<file path="src/rtl/tone_period_meter_if.sv">
// Signal bundle between a tone source/monitor and tone_period_meter:
// the wave under measurement, its enable, and the measured tone code.
interface tone_period_meter_if;
  logic        sig_in;
  logic        enable;
  logic [15:0] maxcount;
  logic        meas_valid;
  logic        locked;
  logic        timeout;

  modport master (
    output sig_in, enable,
    input  maxcount, meas_valid, locked, timeout
  );

  modport slave (
    input  sig_in, enable,
    output maxcount, meas_valid, locked, timeout
  );
endinterface

</file>
<file path="src/rtl/tone_period_meter.sv">
// Measures the period of a square wave in clk cycles and reports the
// half-period code that makes the clock divider regenerate the same tone.
// state   | meaning
// IDLE    | waiting for a first rising edge, counter cleared
// MEASURE | counting cycles since the last accepted rising edge
module tone_period_meter #(
  parameter int CNT_W      = 17,
  parameter int MIN_PERIOD = 4,
  parameter int TOL        = 2
) (
  input  logic               clk,
  input  logic               rst_n,
  tone_period_meter_if.slave bus
);
  typedef enum logic {IDLE = 1'b0, MEASURE = 1'b1} state_t;

  localparam logic [CNT_W-1:0] PCNT_MAX = '1;
  localparam logic [CNT_W-1:0] PCNT_MIN = CNT_W'(MIN_PERIOD);
  localparam logic [15:0]      TOL_W    = 16'(TOL);

  state_t           state_q;
  logic [1:0]       sync_q;
  logic             sig_d_q;
  logic [CNT_W-1:0] pcnt_q;
  logic [15:0]      maxcount_q;
  logic             meas_valid_q;
  logic             locked_q;
  logic             timeout_q;

  logic        sig_s;
  logic        rise;
  logic        pcnt_sat;
  logic        long_enough;
  logic        within_tol;
  logic [15:0] half_d;
  logic [15:0] delta_d;

  assign sig_s       = sync_q[1];
  assign rise        = sig_s & ~sig_d_q;
  assign pcnt_sat    = (pcnt_q == PCNT_MAX);
  assign long_enough = (pcnt_q >= PCNT_MIN);
  assign half_d      = 16'(pcnt_q >> 1);
  assign delta_d     = (half_d >= maxcount_q) ? (half_d - maxcount_q) : (maxcount_q - half_d);
  // a previous code of 0 is silence, so there is nothing to lock against
  assign within_tol  = (maxcount_q != 16'd0) && (delta_d <= TOL_W);

  // synchronizer runs even while disabled so re-enabling on a high input
  // does not fabricate an edge
  always_ff @(posedge clk or negedge rst_n) begin
    if (!rst_n) begin
      sync_q  <= 2'b00;
      sig_d_q <= 1'b0;
    end else begin
      sync_q  <= {sync_q[0], bus.sig_in};
      sig_d_q <= sig_s;
    end
  end

  always_ff @(posedge clk or negedge rst_n) begin
    if (!rst_n) begin
      state_q      <= IDLE;
      pcnt_q       <= '0;
      maxcount_q   <= 16'd0;
      meas_valid_q <= 1'b0;
      locked_q     <= 1'b0;
      timeout_q    <= 1'b0;
    end else begin
      meas_valid_q <= 1'b0;
      if (!bus.enable) begin
        state_q  <= IDLE;
        pcnt_q   <= '0;
        locked_q <= 1'b0;
      end else begin
        case (state_q)
          IDLE: begin
            if (rise) begin
              state_q <= MEASURE;
              pcnt_q  <= CNT_W'(1);
            end
          end
          MEASURE: begin
            if (rise && long_enough) begin
              maxcount_q   <= half_d;
              meas_valid_q <= 1'b1;
              timeout_q    <= 1'b0;
              locked_q     <= within_tol;
              pcnt_q       <= CNT_W'(1);
            end else if (pcnt_sat) begin
              // saturated with no edge this cycle: the tone has gone silent
              maxcount_q   <= 16'd0;
              meas_valid_q <= 1'b1;
              timeout_q    <= 1'b1;
              locked_q     <= 1'b0;
              pcnt_q       <= '0;
              state_q      <= IDLE;
            end else begin
              pcnt_q <= pcnt_q + CNT_W'(1);
            end
          end
          default: begin
            state_q <= IDLE;
            pcnt_q  <= '0;
          end
        endcase
      end
    end
  end

  assign bus.maxcount   = maxcount_q;
  assign bus.meas_valid = meas_valid_q;
  assign bus.locked     = locked_q;
  assign bus.timeout    = timeout_q;
endmodule

</file>
<file path="src/flat_wrapper.sv">
// flat-port wrapper written by rule: the top's interface ports become plain ports
module tone_period_meter_flat 
#(
  parameter int CNT_W      = 17,
  parameter int MIN_PERIOD = 4,
  parameter int TOL        = 2
)
  (clk, rst_n, bus_sig_in, bus_enable, bus_maxcount, bus_meas_valid, bus_locked, bus_timeout);
  tone_period_meter_if bus_i ();
  input  logic clk;
  input  logic rst_n;
  input wire logic [$bits(bus_i.sig_in)-1:0] bus_sig_in;
  input wire logic [$bits(bus_i.enable)-1:0] bus_enable;
  output wire logic [$bits(bus_i.maxcount)-1:0] bus_maxcount;
  output wire logic [$bits(bus_i.meas_valid)-1:0] bus_meas_valid;
  output wire logic [$bits(bus_i.locked)-1:0] bus_locked;
  output wire logic [$bits(bus_i.timeout)-1:0] bus_timeout;
  assign bus_i.sig_in = bus_sig_in;
  assign bus_i.enable = bus_enable;
  assign bus_maxcount = bus_i.maxcount;
  assign bus_meas_valid = bus_i.meas_valid;
  assign bus_locked = bus_i.locked;
  assign bus_timeout = bus_i.timeout;
  tone_period_meter #(.CNT_W(CNT_W), .MIN_PERIOD(MIN_PERIOD), .TOL(TOL)) u_core (.clk(clk), .rst_n(rst_n), .bus(bus_i));
endmodule
</file>
<file path="config.mk">
export PLATFORM = asap7
export DESIGN_NAME = tone_period_meter_flat
export DESIGN_NICKNAME = d
export VERILOG_FILES = /design/src/rtl/tone_period_meter_if.sv /design/src/rtl/tone_period_meter.sv /design/src/flat_wrapper.sv
export SDC_FILE = /design/constraint.sdc
export NUM_CORES = 1
export LEC_CHECK = 0
export ABC_AREA = 1
export BUFFER_PORTS_ARGS = -buffer_cell BUFx3_ASAP7_75t_R
export CORE_UTILIZATION = 50
export CORNER = BC
export CTS_CLUSTER_DIAMETER = 25
export DETAILED_ROUTE_END_ITERATION = 8
export PLACE_DENSITY = 0.69
export SLEW_MARGIN = 40
export SYNTH_ARGS = -nofsm -noshare
export SYNTH_HDL_FRONTEND = slang
export SYNTH_SLANG_ARGS = --single-unit
</file>
<file path="constraint.sdc">
# times in ps, capacitances in fF
create_clock -name clk -period 300 [get_ports clk]
set_input_delay 60 -clock clk [delete_from_list [all_inputs] [get_ports clk]]
set_output_delay 60 -clock clk [all_outputs]
set_load 5 [all_outputs]
</file>
After elaboration in Yosys (flattened, before gate mapping)

Cells that the tools add are included.

Add/subtract/negate cells: 3
$lt $le $gt $ge: 3
Eq/ne operators: 4
Muxes and demuxes: 23
Bitwise operators: 3
Reduce and logical (&&, ||, !) cells: 6

Operators by type and width:

| operator                | number |
|---|---|
| $mux W17                | 4 |
| $mux W16                | 3 |
| $pmux W17 S2            | 1 |
| $sub A16 B16 Y16        | 2 |
| $add A17 B1 Y17 const B | 1 |
| $eq A17 B17 Y1 const B  | 1 |
| $ge A17 B3 Y1 const B   | 1 |
| $ge A16 B16 Y1          | 1 |
| $le A16 B2 Y1 const B   | 1 |
| $reduce_bool A16 Y1     | 1 |
| $mux W1                 | 14 |
| $ne A3 B1 Y1 const B    | 1 |
| $ne A3 B2 Y1 const B    | 1 |
| $reduce_and A3 Y1       | 1 |
| $logic_and A1 B1 Y1     | 2 |
| $ne A2 B1 Y1 const B    | 1 |
| $not A1 Y1              | 2 |
| $pmux W1 S2             | 1 |
| $reduce_and A2 Y1       | 1 |
| $reduce_bool A2 Y1      | 1 |
| $and A1 B1 Y1           | 1 |

Flip-flop bits (word level): 40
Input bits: 4
Word-level logic and storage cells: 50

Depth between registers and ports, before layout

Gate-level depths: netlist of run 1.

Depth in word-level cells: 7
Mapped depth: 16
Gate-level depth less buffers: 15

Worst setup path after synthesis of run 1

Ideal clock, no wire load.

Path type: register to register
Start point: register u_core.maxcount_q[9], in the netlist u_core.bus.maxcount[9]
End point: register u_core.locked_q, in the netlist u_core.bus.locked
Data arrival time: 263.6 ps
Required time: 284.9 ps
Setup slack: 21.4 ps
Stages on the path, launching flop included: 16
Buffers on the path: 1
Path through: DFFASRHQNx1 INVx3 NOR2x1 NOR2x2 NAND2x2 NOR2x2 NAND2x2 INVx2 AOI21x1 BUFx12f NOR2x2 AOI21x1 NOR2x1 OAI21x1 NAND3x1 OAI21x1

Word-level cells in the longest chain between the ends: 7

RTL lines:

| item                                               | RTL line                | source |
|---|---|---|
| from (decl)                                        | tone_period_meter.sv:25 | `logic [15:0] maxcount_q;` |
| from (signal assigned)                             | tone_period_meter.sv:83 | `maxcount_q <= half_d;` |
| $sub A16 B16 Y16 or $ge A16 B16 Y1 (tied branches) | tone_period_meter.sv:43 | `assign delta_d = (half_d >= maxcount_q) ? (half_d - maxcount_q) : (maxcount_q - half_d);` |
| $mux W16                                           | tone_period_meter.sv:43 |  |
| $le A16 B2 Y1                                      | tone_period_meter.sv:45 | `assign within_tol = (maxcount_q != 16'd0) && (delta_d <= TOL_W);` |
| $logic_and A1 B1 Y1 (*)                            | tone_period_meter.sv:45 |  |
| $mux W1 (*)                                        | tone_period_meter.sv:82 | `if (rise && long_enough) begin` |
| $mux W1 (*)                                        | tone_period_meter.sv:74 | `case (state_q)` |
| $mux W1 (*)                                        | tone_period_meter.sv:69 | `if (!bus.enable) begin` |
| to (signal assigned)                               | tone_period_meter.sv:86 | `locked_q <= within_tol;` |
| to (decl)                                          | tone_period_meter.sv:27 | `logic locked_q;` |

Mark *: on every way between the ends. The rest lies on a longest branch, timed or not. The select of a mux whose other input is x is not followed.
A chain may end at the register's enable or synchronous reset.

Final worst setup path of run 1

Start point: register u_core.maxcount_q[7], in the netlist u_core.bus.maxcount[7]
End point: register u_core.locked_q, in the netlist u_core.bus.locked

Same word-level chain as after synthesis.

==> results of run 1 <==
-- cell type report --
type / instances / area [µm²]
Tie cell: 40 / 1.75
Multi-Input combinational cell: 409 / 44.7
Inverter: 74 / 3.50
Clock buffer: 6 / 0.744
Timing Repair Buffer: 47 / 4.23
Tap cell: 84 / 2.45
Clock inverter: 1 / 0.0875
Sequential cell: 40 / 15.2
Fill cell: 691 / 57.2
-- per-stage QoR --
step                std cells  utilization [%]  setup WS, ps  area, µm²
global route              701             55.9          5.16       72.6
floorplan                 588                -          21.4       67.7
detailed placement        690             55.0          11.1       71.4
finish                    701             55.9          12.2       72.6
CTS                       697             55.6          8.31       72.2
global placement          690             55.0          12.0       71.4
-- flip-flops by register name, summed over array words and instances, names as in the netlist --
register               flops
u_core.bus.meas_valid      1
u_core.bus.locked          1
u_core.pcnt_q             17
u_core.sync_q              2
u_core.bus.maxcount       16
u_core.sig_d_q             1
u_core.bus.timeout         1
u_core.state_q             1
-- metal layers --
metal	up-vias	part of all wire (%)	wire length (µm)	global-route usage, %
M2	2618	40	539	22.9
M6	0	0	0	0
M1	1870	-	-	-
M5	0	1.8	24	1.73
M7	-	0	0	0
M4	25	7.5	101	1.57
M3	224	50	673	19.0
-- worst max-delay path: cells and delay by family, from the launching register on --
| family | cells | cell delay (ps) |
|---|---|---|
| compound gates | 4 | 65 |
| xor+xnor | 1 | 36 |
| flops | 1 | 61 |
| simple gates | 7 | 108 |
-- cells in the mapped netlist, types with 3 or more instances --
cell type	count	area, µm²
AND3x1	11	0.962
XNOR2x2	9	1.44
AO21x1	21	1.84
NAND3x1	6	0.962
NAND2x2	7	1.02
XNOR2x1	3	0.525
NOR2x2	7	1.02
NOR3x1	4	0.642
AOI211x1	3	0.525
AOI21x1	56	6.53
OAI21x1	70	8.16
NAND2x1	72	6.30
NOR2x1	64	5.60
BUFx6f	6	0.875
XOR2x2	25	4.01
INVx3	3	0.219
INVx2	12	0.700
OR4x1	6	0.612
AND2x2	12	1.05
BUFx3	9	0.787
INVx1	59	2.58
BUFx2	9	0.656
AND4x1	7	0.714
DFFASRHQNx1	40	15.2
OA21x2	22	2.25
-- kinds of logic (layout without fill, tap and decap cells) --
group,Yosys count,in the layout,share of synthesized area (%)
other,1,40,0.0663
and+or+nand+nor,197,197,28.8
AOI/OAI and AO/OA,175,175,29.8
DFF,40,40,23.0
xor gates and xnor gates,37,37,9.06
buffers and inverters,99,128,9.22
-- report_power, final --
group          leakage, nW  switching (mW)  internal, mW  total, mW
registers             4.39          0.0134         0.144      0.158
logic                 38.7           0.112        0.0677      0.179
clock network        0.674          0.0706        0.0646      0.135
-- final timing paths --
path	start	to	slack (ps)	depth (start not counted)
min in group asynchronous	rst_n	u_core.bus.meas_valid	22	1
max reg2reg	u_core.bus.maxcount[7]	u_core.bus.locked	12	12
max	u_core.bus.maxcount[7]	u_core.bus.locked	12	12
min	bus_sig_in	u_core.sync_q[0]	12	1
max in group asynchronous	rst_n	u_core.bus.maxcount[3]	245	1
min reg2reg	u_core.sync_q[0]	u_core.sync_q[1]	32	1
==> flow_metrics.py, run 1 <==
metrics = {
    "route": {
        "drc": 0,
        "routed_wl_um": 1340,
        "num_vias": 4737,
        "dr.pass1.iters": 4,
        "vias_per_cell": 6.76,
        "drtIter0Drc": 71,
        "wl_per_cell_um": 1.91,
        "ant_nets": 0,
    },
    "clocking": {
        "clock_latency_ps": 44,
        "numClockSinks": 40,
        "cts.path.max_buffers": 2,
        "cts_root_buf": "BUFx4",
        "cts-resized-gates": 0,
        "clk_pin_slew_ps": 19,
        "cts_tree": "built",
        "cts_inserted_buffers": 5,
        "htree_levels": 2,
        "postCtsSetupBuffers": 0,
        "cts_hold_buf": 0,
    },
    "floorplanning": {
        "fp-row-count": 42,
        "start_util_pct": 50.8,
        "ios": 23,
        "die_h_um": 13.5,
        "die_w_um": 13.5,
        "dieArea_um2": 182,
        "core_um2": 130,
    },
    "setup_path": {
        "cp_cell_sequence": "XNOR2x2 > NAND2x1 > NOR2x1 > AOI21x1 > OAI21x1 > NAND2x1 > AOI21x1 > NOR2x1 > NAND2x1 > NOR3x1 > NAND2x1 > OAI21x1",
        "worstPathRequired_ps": 330,
        "critical_path_class": "register to register",
        "critPathMaxFanout": 8,
        "crit_path_end_kind": "register",
        "crit_top_cell": "NAND2x1",
        "startpoint_type": "register",
        "crit_arrival_ps": 318,
        "max_stage_delay_ps": 61,
        "slowest_stage": "DFFASRHQNx1",
    },
    "worst_hold_path": {
        "hold_class": "primary input to register",
    },
    "synthesis": {
        "synth-async-reset-ratio_pct": 100,
        "synth.avg_cell_area_um2": 0.120,
        "yosysSeqAreaShare_pct": 23.0,
        "synthFlopType": "DFFASRHQNx1",
        "yosysUniqueCellTypes": 31,
        "ys_ff_latch": 40,
        "syn_area_um2": 65.9,
        "synthCells": 549,
        "synth_warnings": 1,
    },
    "sta": {
        "fin_crit_ps": 288,
        "hold_viol": 0,
        "tns_ps": 0,
        "period_share_pct": 95.9,
        "tightest_slew_ps": 116,
        "achievable-frequency_mhz": 3470,
        "hold_slack_ps": 12.3,
        "fin_skew_ps": 3.07,
        "setup-violations-final": 0,
        "maxSlewHeadroom_pct": 63.9,
        "slew_viol_final": 0,
        "rsz0062_at_grt": "no",
    },
    "layout": {
        "drive_gt1_share_pct": 24.6,
        "area_growth_syn_to_layout_pct": 10.1,
        "nets": 621,
        "diodes": 0,
        "final_common_cell": "NAND2x1",
        "layout_common_cells": "NAND2x1 (72), OAI21x1 (70), NOR2x1 (64), INVx1 (59), AOI21x1 (56)",
    },
    "placement": {
        "finalWeightedCongestion": 0.586,
        "hpwl_um": 1150,
        "port_buffers": 22,
    },
    "global_routing": {
        "grt_pass1_wl_um": 2140,
        "grt_max_degree": 41,
        "grt_pass1_vias": 4288,
        "track_usage_pct": 9.32,
        "grt_overflow": 0,
    },
    "job": {
        "cap_violations": 0,
    },
    "power": {
        "finalPower_uw": 472,
        "power_density_nw_per_um2": 6500,
        "p_leak_nw": 43.7,
        "peakVddDrop_uv": 3180,
    },
    "outcome": {
        "status": "completed",
    },
}
(Power assumes the default switching activity.)
==> inputs of run 2 (changes only) <==
==> constraint.sdc (replaced) <==
# times in ps, capacitances in fF
create_clock -name clk -period 342 [get_ports clk]
set_input_delay 68.4 -clock clk [delete_from_list [all_inputs] [get_ports clk]]
set_output_delay 68.4 -clock clk [all_outputs]
set_load 5 [all_outputs]
==> flow_metrics.py, run 2 (same netlist as run 1, synthesis figures left out) <==
metrics = {
    "layout": {
        "final-instance-count-excl-fill": 685,
        "final_core_util_pct": 54.6,
        "drive_gt1_share_pct": 22.6,
        "num-fill-cells": 715,
        "final_common_cell": "NAND2x1",
        "layout_common_cells": "NAND2x1 (72), OAI21x1 (70), NOR2x1 (64), INVx1 (59), AOI21x1 (56)",
        "largest_reg_flops": 17,
        "diodes": 0,
        "area_growth_syn_to_layout_pct": 7.47,
        "fin_area_um2": 70.9,
        "nets": 604,
        "top_register": "u_core.pcnt_q",
    },
    "placement": {
        "dpl-instance-area_um2": 70.1,
        "hpwl_um": 1110,
        "finalWeightedCongestion": 0.596,
        "dpl_worst_slack_ps": 51.5,
        "port_buffers": 22,
        "placed_cells": 677,
    },
    "clocking": {
        "cts-resized-gates": 0,
        "cts_hold_buf": 0,
        "cts_tree": "built",
        "cts.path.max_buffers": 2,
        "postCtsSetupBuffers": 0,
        "htree_levels": 2,
        "clk_pin_slew_ps": 21,
        "cts_root_buf": "BUFx4",
        "numClockSinks": 40,
        "cts_inserted_buffers": 5,
        "clock_latency_ps": 44,
    },
    "setup_path": {
        "startpoint_type": "register",
        "regToRegSetupSlack_ps": 46,
        "critical_path_class": "register to register",
        "reg2reg_from": "u_core.pcnt_q[7]",
        "critPathMaxFanout": 8,
        "crit_arrival_ps": 326,
        "r2r-end": "u_core.bus.locked",
        "crit_path_end_kind": "register",
        "rr_worst_depth": 12,
        "worstPathRequired_ps": 373,
    },
    "global_routing": {
        "track_usage_pct": 9.05,
        "grt_overflow": 0,
        "grt_pass1_vias": 4288,
        "grt_max_degree": 41,
        "grt_pass1_wl_um": 2110,
    },
    "power": {
        "p_leak_nw": 40.8,
        "power_frac_clock_pct": 26.6,
        "power.net_switching_uw": 176,
        "internal_power_uw": 225,
        "sequentialPowerShare_pct": 34.7,
        "power_density_nw_per_um2": 5650,
        "swShare_pct": 43.9,
        "finalPower_uw": 401,
        "combPwrFrac_pct": 38.7,
        "peakVddDrop_uv": 2190,
    },
    "route": {
        "wl_m3_um": 665,
        "dr.pass1.iters": 3,
        "wl_m2_um": 513,
        "drc": 0,
        "drtIter0Drc": 106,
        "vias_per_cell": 6.85,
        "routed_wl_um": 1300,
        "wl_per_cell_um": 1.89,
        "ant_nets": 0,
        "wl_m4_um": 96,
        "num_vias": 4692,
    },
    "worst_hold_path": {
        "hold_class": "primary input to register",
        "min_path_cells": 1,
        "min_to": "u_core.sync_q[0]",
        "min-delay-start": "bus_sig_in",
    },
    "sta": {
        "rsz0062_at_grt": "no",
        "slew_viol_final": 0,
        "achievable-frequency_mhz": 3380,
        "tightest_slew_ps": 103,
        "worst_slack_ps": 46.4,
        "period_share_pct": 86.4,
        "fin_crit_ps": 296,
        "hold_slack_ps": 20.2,
        "hold_viol": 0,
        "fin_skew_ps": 3.66,
        "tns_ps": 0,
        "setup-violations-final": 0,
        "maxSlewHeadroom_pct": 67.7,
    },
    "floorplanning": {
        "start_util_pct": 50.8,
        "die_w_um": 13.5,
        "core_um2": 130,
        "die_h_um": 13.5,
        "fp-row-count": 42,
        "dieArea_um2": 182,
        "ios": 23,
    },
    "outcome": {
        "status": "completed",
    },
    "job": {
        "cap_violations": 0,
    },
}
-- run 2: cell count changes in the layout (fill, tap and decap cells not counted), sizes merged --
| cell | previous run | this run |
|---|---|---|
| BUF | 53 | 35 |
| INV | 75 | 77 |
-- run 2: how the worst max path moves through the flow --
stage / start / end / slack, ps
after global routing: u_core.pcnt_q[6] / u_core.bus.locked / 38
after floorplan: u_core.bus.maxcount[9] / u_core.bus.locked / 63
after detailed placement: u_core.pcnt_q[7] / u_core.bus.locked / 52
after global placement: u_core.pcnt_q[7] / u_core.bus.locked / 54
after CTS: u_core.pcnt_q[7] / u_core.bus.locked / 49
final: u_core.pcnt_q[7] / u_core.bus.locked / 46
-- run 2: worst max-delay path: stages, from the launching register on --
cell and delay (ps):
DFFASRHQNx1 67, XNOR2x2 38, NAND2x1 24, NOR2x1 23, AOI21x1 16, OAI21x1 29, NAND2x1 26, AOI21x1 11
NOR2x1 9, NAND2x1 8, NOR3x1 11, NAND2x1 8, OAI21x1 9
-- run 2: area by class of cell --
type,instances,area [µm²],share of cell area (%)
inverter,74,3.50,4.94
sequential,40,15.2,21.4
tap,84,2.45,3.46
tie,40,1.75,2.47
clock inverter,3,0.219,0.309
multi-input combinational,409,44.7,63.0
timing repair buffer,30,2.62,3.70
clock buffer,5,0.510,0.720
-- run 2: metal layers --
metal | up-vias | global-route usage [%] | part of all wire (%)
M6 | 0 | 0 | 0
M2 | 2604 | 21.8 | 40
M1 | 1838 | - | -
M3 | 226 | 19.1 | 51
M7 | - | 0 | 0
M5 | 0 | 1.22 | 1.8
M4 | 24 | 1.66 | 7.4
-- run 2: power groups by stage --
stage               Combinational (mW)  Sequential [mW]  Clock, mW
CTS                              0.156            0.139      0.108
global placement                 0.155            0.142          0
floorplan                        0.139            0.136          0
finish                           0.155            0.139      0.107
detailed placement               0.155            0.143          0
global route                     0.162            0.140      0.111
==> inputs of run 3 (changes only) <==
--- a/config.mk
+++ b/config.mk
@@ -5,7 +5,6 @@
 export SDC_FILE = /design/constraint.sdc
 export NUM_CORES = 1
 export LEC_CHECK = 0
-export ABC_AREA = 1
 export BUFFER_PORTS_ARGS = -buffer_cell BUFx3_ASAP7_75t_R
 export CORE_UTILIZATION = 50
 export CORNER = BC
==> flow_metrics.py, run 3 <==
metrics = {
    "outcome": {
        "status": "completed",
    },
    "global_routing": {
        "grt_overflow": 0,
        "track_usage_pct": 9.17,
        "grt_pass1_wl_um": 1790,
        "grt_pass1_vias": 3647,
        "grt_max_degree": 41,
    },
    "setup_path": {
        "crit_family": "compound AO/OA/AOI/OAI gates",
        "regToRegSetupSlack_ps": 12,
        "critical_path_class": "register to register",
        "max_stage_delay_ps": 67,
        "slowest_stage": "DFFASRHQNx1",
        "r2r-end": "u_core.bus.locked",
        "crit_top_cell": "AO21x1",
        "crit_path_end_kind": "register",
        "path_buf_inv": 0,
        "startpoint_type": "register",
        "cp_cell_sequence": "XNOR2x1 > AND2x2 > AO32x1 > AOI211x1 > AO21x1 > AO221x1 > AO21x1 > AND3x1 > AND5x1 > AO31x2",
        "reg2reg_from": "u_core.pcnt_q[11]",
        "worstPathRequired_ps": 374,
        "rr_worst_depth": 10,
        "critPathMaxFanout": 9,
        "crit_arrival_ps": 362,
    },
    "route": {
        "drtIter0Drc": 86,
        "wl_per_cell_um": 2.00,
        "num_vias": 4035,
        "dr.pass1.iters": 4,
        "routed_wl_um": 1120,
        "ant_nets": 0,
        "vias_per_cell": 7.23,
        "drc": 0,
    },
    "sta": {
        "fin_crit_ps": 330,
        "worst_slack_ps": 11.6,
        "fin_skew_ps": 4.70,
        "maxSlewHeadroom_pct": 68.8,
        "rsz0062_at_grt": "no",
        "tns_ps": 0,
        "tightest_slew_ps": 99.9,
        "hold_viol": 0,
        "achievable-frequency_mhz": 3030,
        "period_share_pct": 96.6,
        "setup-violations-final": 0,
        "slew_viol_final": 0,
    },
    "synthesis": {
        "synthCells": 418,
        "synth.area.top_cells": "DFFASRHQNx1 (29%), XNOR2x2 (6.4%), NAND2x1 (6.2%), AND3x1 (5.3%), OAI21x1 (5.3%)",
        "synth.most_common_cell": "INVx1",
        "synth.avg_cell_area_um2": 0.126,
        "synth_warnings": 1,
        "synthFlopType": "DFFASRHQNx1",
        "syn_area_um2": 52.6,
        "ys_ff_latch": 40,
        "synth_top_area_share_pct": 28.8,
        "yosys.area.top_type": "DFFASRHQNx1",
        "yosysUniqueCellTypes": 40,
        "synth_common_cells": "INVx1 (44), DFFASRHQNx1 (40), NAND2x1 (37)",
        "yosysSeqAreaShare_pct": 28.8,
        "synth-async-reset-ratio_pct": 100,
    },
    "clocking": {
        "cts.path.max_buffers": 2,
        "cts_inserted_buffers": 5,
        "numClockSinks": 40,
        "postCtsSetupBuffers": 0,
        "cts-resized-gates": 0,
        "cts_hold_buf": 0,
        "clk_pin_slew_ps": 30,
        "htree_levels": 2,
        "clock_latency_ps": 41,
        "cts_root_buf": "BUFx2",
        "cts_tree": "built",
    },
    "power": {
        "power.net_switching_uw": 95.5,
        "power_density_nw_per_um2": 4730,
        "power_frac_clock_pct": 38.2,
        "internal_power_uw": 183,
        "p_leak_nw": 40.0,
        "sequentialPowerShare_pct": 45.7,
        "swShare_pct": 34.3,
        "combPwrFrac_pct": 16.1,
        "peakVddDrop_uv": 2170,
    },
    "layout": {
        "top_register": "u_core.pcnt_q",
        "largest_reg_flops": 17,
        "diodes": 0,
        "area_growth_syn_to_layout_pct": 12.0,
        "final-instance-count-excl-fill": 558,
        "final_common_cell": "BUFx3",
        "nets": 487,
        "drive_gt1_share_pct": 32.4,
        "layout_common_cells": "BUFx3 (46), INVx1 (44), DFFASRHQNx1 (40), TIEHIx1 (40), NAND2x1 (37)",
    },
    "placement": {
        "dpl_worst_slack_ps": 19.1,
        "port_buffers": 22,
        "hpwl_um": 904,
        "placed_cells": 550,
        "finalWeightedCongestion": 0.558,
    },
    "job": {
        "cap_violations": 0,
    },
    "worst_hold_path": {
        "hold_class": "primary input to register",
        "min-delay-start": "bus_sig_in",
        "min_path_cells": 1,
        "min_to": "u_core.sync_q[0]",
    },
    "floorplanning": {
        "ios": 23,
        "fp-row-count": 37,
        "die_w_um": 12.3,
        "dieArea_um2": 150,
        "start_util_pct": 51.6,
        "core_um2": 102,
        "die_h_um": 12.3,
    },
}
run 3: worst max path at each step:
stage | slack (ps) | depth (start not counted) | start | endpoint
after floorplan | 32 | 11 | u_core.bus.maxcount[1] | u_core.bus.locked
after global placement | 24 | 10 | u_core.pcnt_q[11] | u_core.bus.locked
after detailed placement | 19 | 10 | u_core.pcnt_q[11] | u_core.bus.locked
after CTS | 16 | 10 | u_core.pcnt_q[11] | u_core.bus.locked
after global routing | 5 | 10 | u_core.pcnt_q[11] | u_core.bus.locked
final | 12 | 10 | u_core.pcnt_q[11] | u_core.bus.locked
run 3: kinds of logic after synthesis:
logic type / Yosys count / share of synthesized area, %
other cells: 1 / 0.0832
buf+inv: 72 / 8.21
fa+ha+maj: 13 / 3.24
xor+xnor: 29 / 8.87
simple gates: 166 / 29.1
compound gates: 97 / 21.6
flops: 40 / 28.8
run 3: power by group through the flow:
stage          Clock (mW)  Sequential [mW]  Combinational [mW]
2_1_floorplan           0            0.130              0.0338
5_1_grt             0.113            0.128              0.0468
3_3_place_gp            0            0.131              0.0444
4_1_cts             0.108            0.127              0.0447
6_report            0.106            0.128              0.0448
3_5_place_dp            0            0.131              0.0446
run 3: worst register-to-register path, delay by kind of cell (launching register included):
kind                      cells  stage delay, ps
AOI/OAI and AO/OA             6             158
xor gates and xnor gates      1              27
DFF                           1              67
and+or+nand+nor               3              68
run 3: area by class of cell:
type                       count  area [µm²]
tie                           40        1.75
clock buffer                   6       0.598
timing repair buffer          46        4.02
sequential                    40        15.2
inverter                      45        1.98
multi-input combinational    305        33.1
fill                         544        43.1
tap                           74        2.16
clock inverter                 2       0.160
run 3: per-stage QoR:
step                hold slack, ps  power [mW]  cell area, µm²  util, %
floorplan                     30.8       0.164            54.3        -
global route                  18.7       0.287            58.9     57.8
CTS                           21.1       0.280            58.9     57.8
detailed placement            32.2       0.176            58.1     57.0
finish                        22.2       0.279            58.9     57.8
global placement              31.7       0.176            58.1     57.0
run 3: layer usage:
| layer | global-route usage (%) | vias up | routed length [µm] |
|---|---|---|---|
| M1 | - | 1534 | - |
| M2 | 21.7 | 2255 | 421 |
| M3 | 19.4 | 222 | 574 |
| M4 | 1.44 | 24 | 99 |
| M5 | 1.71 | 0 | 20 |
| M6 | 0 | 0 | 0 |
| M7 | 0 | - | 0 |
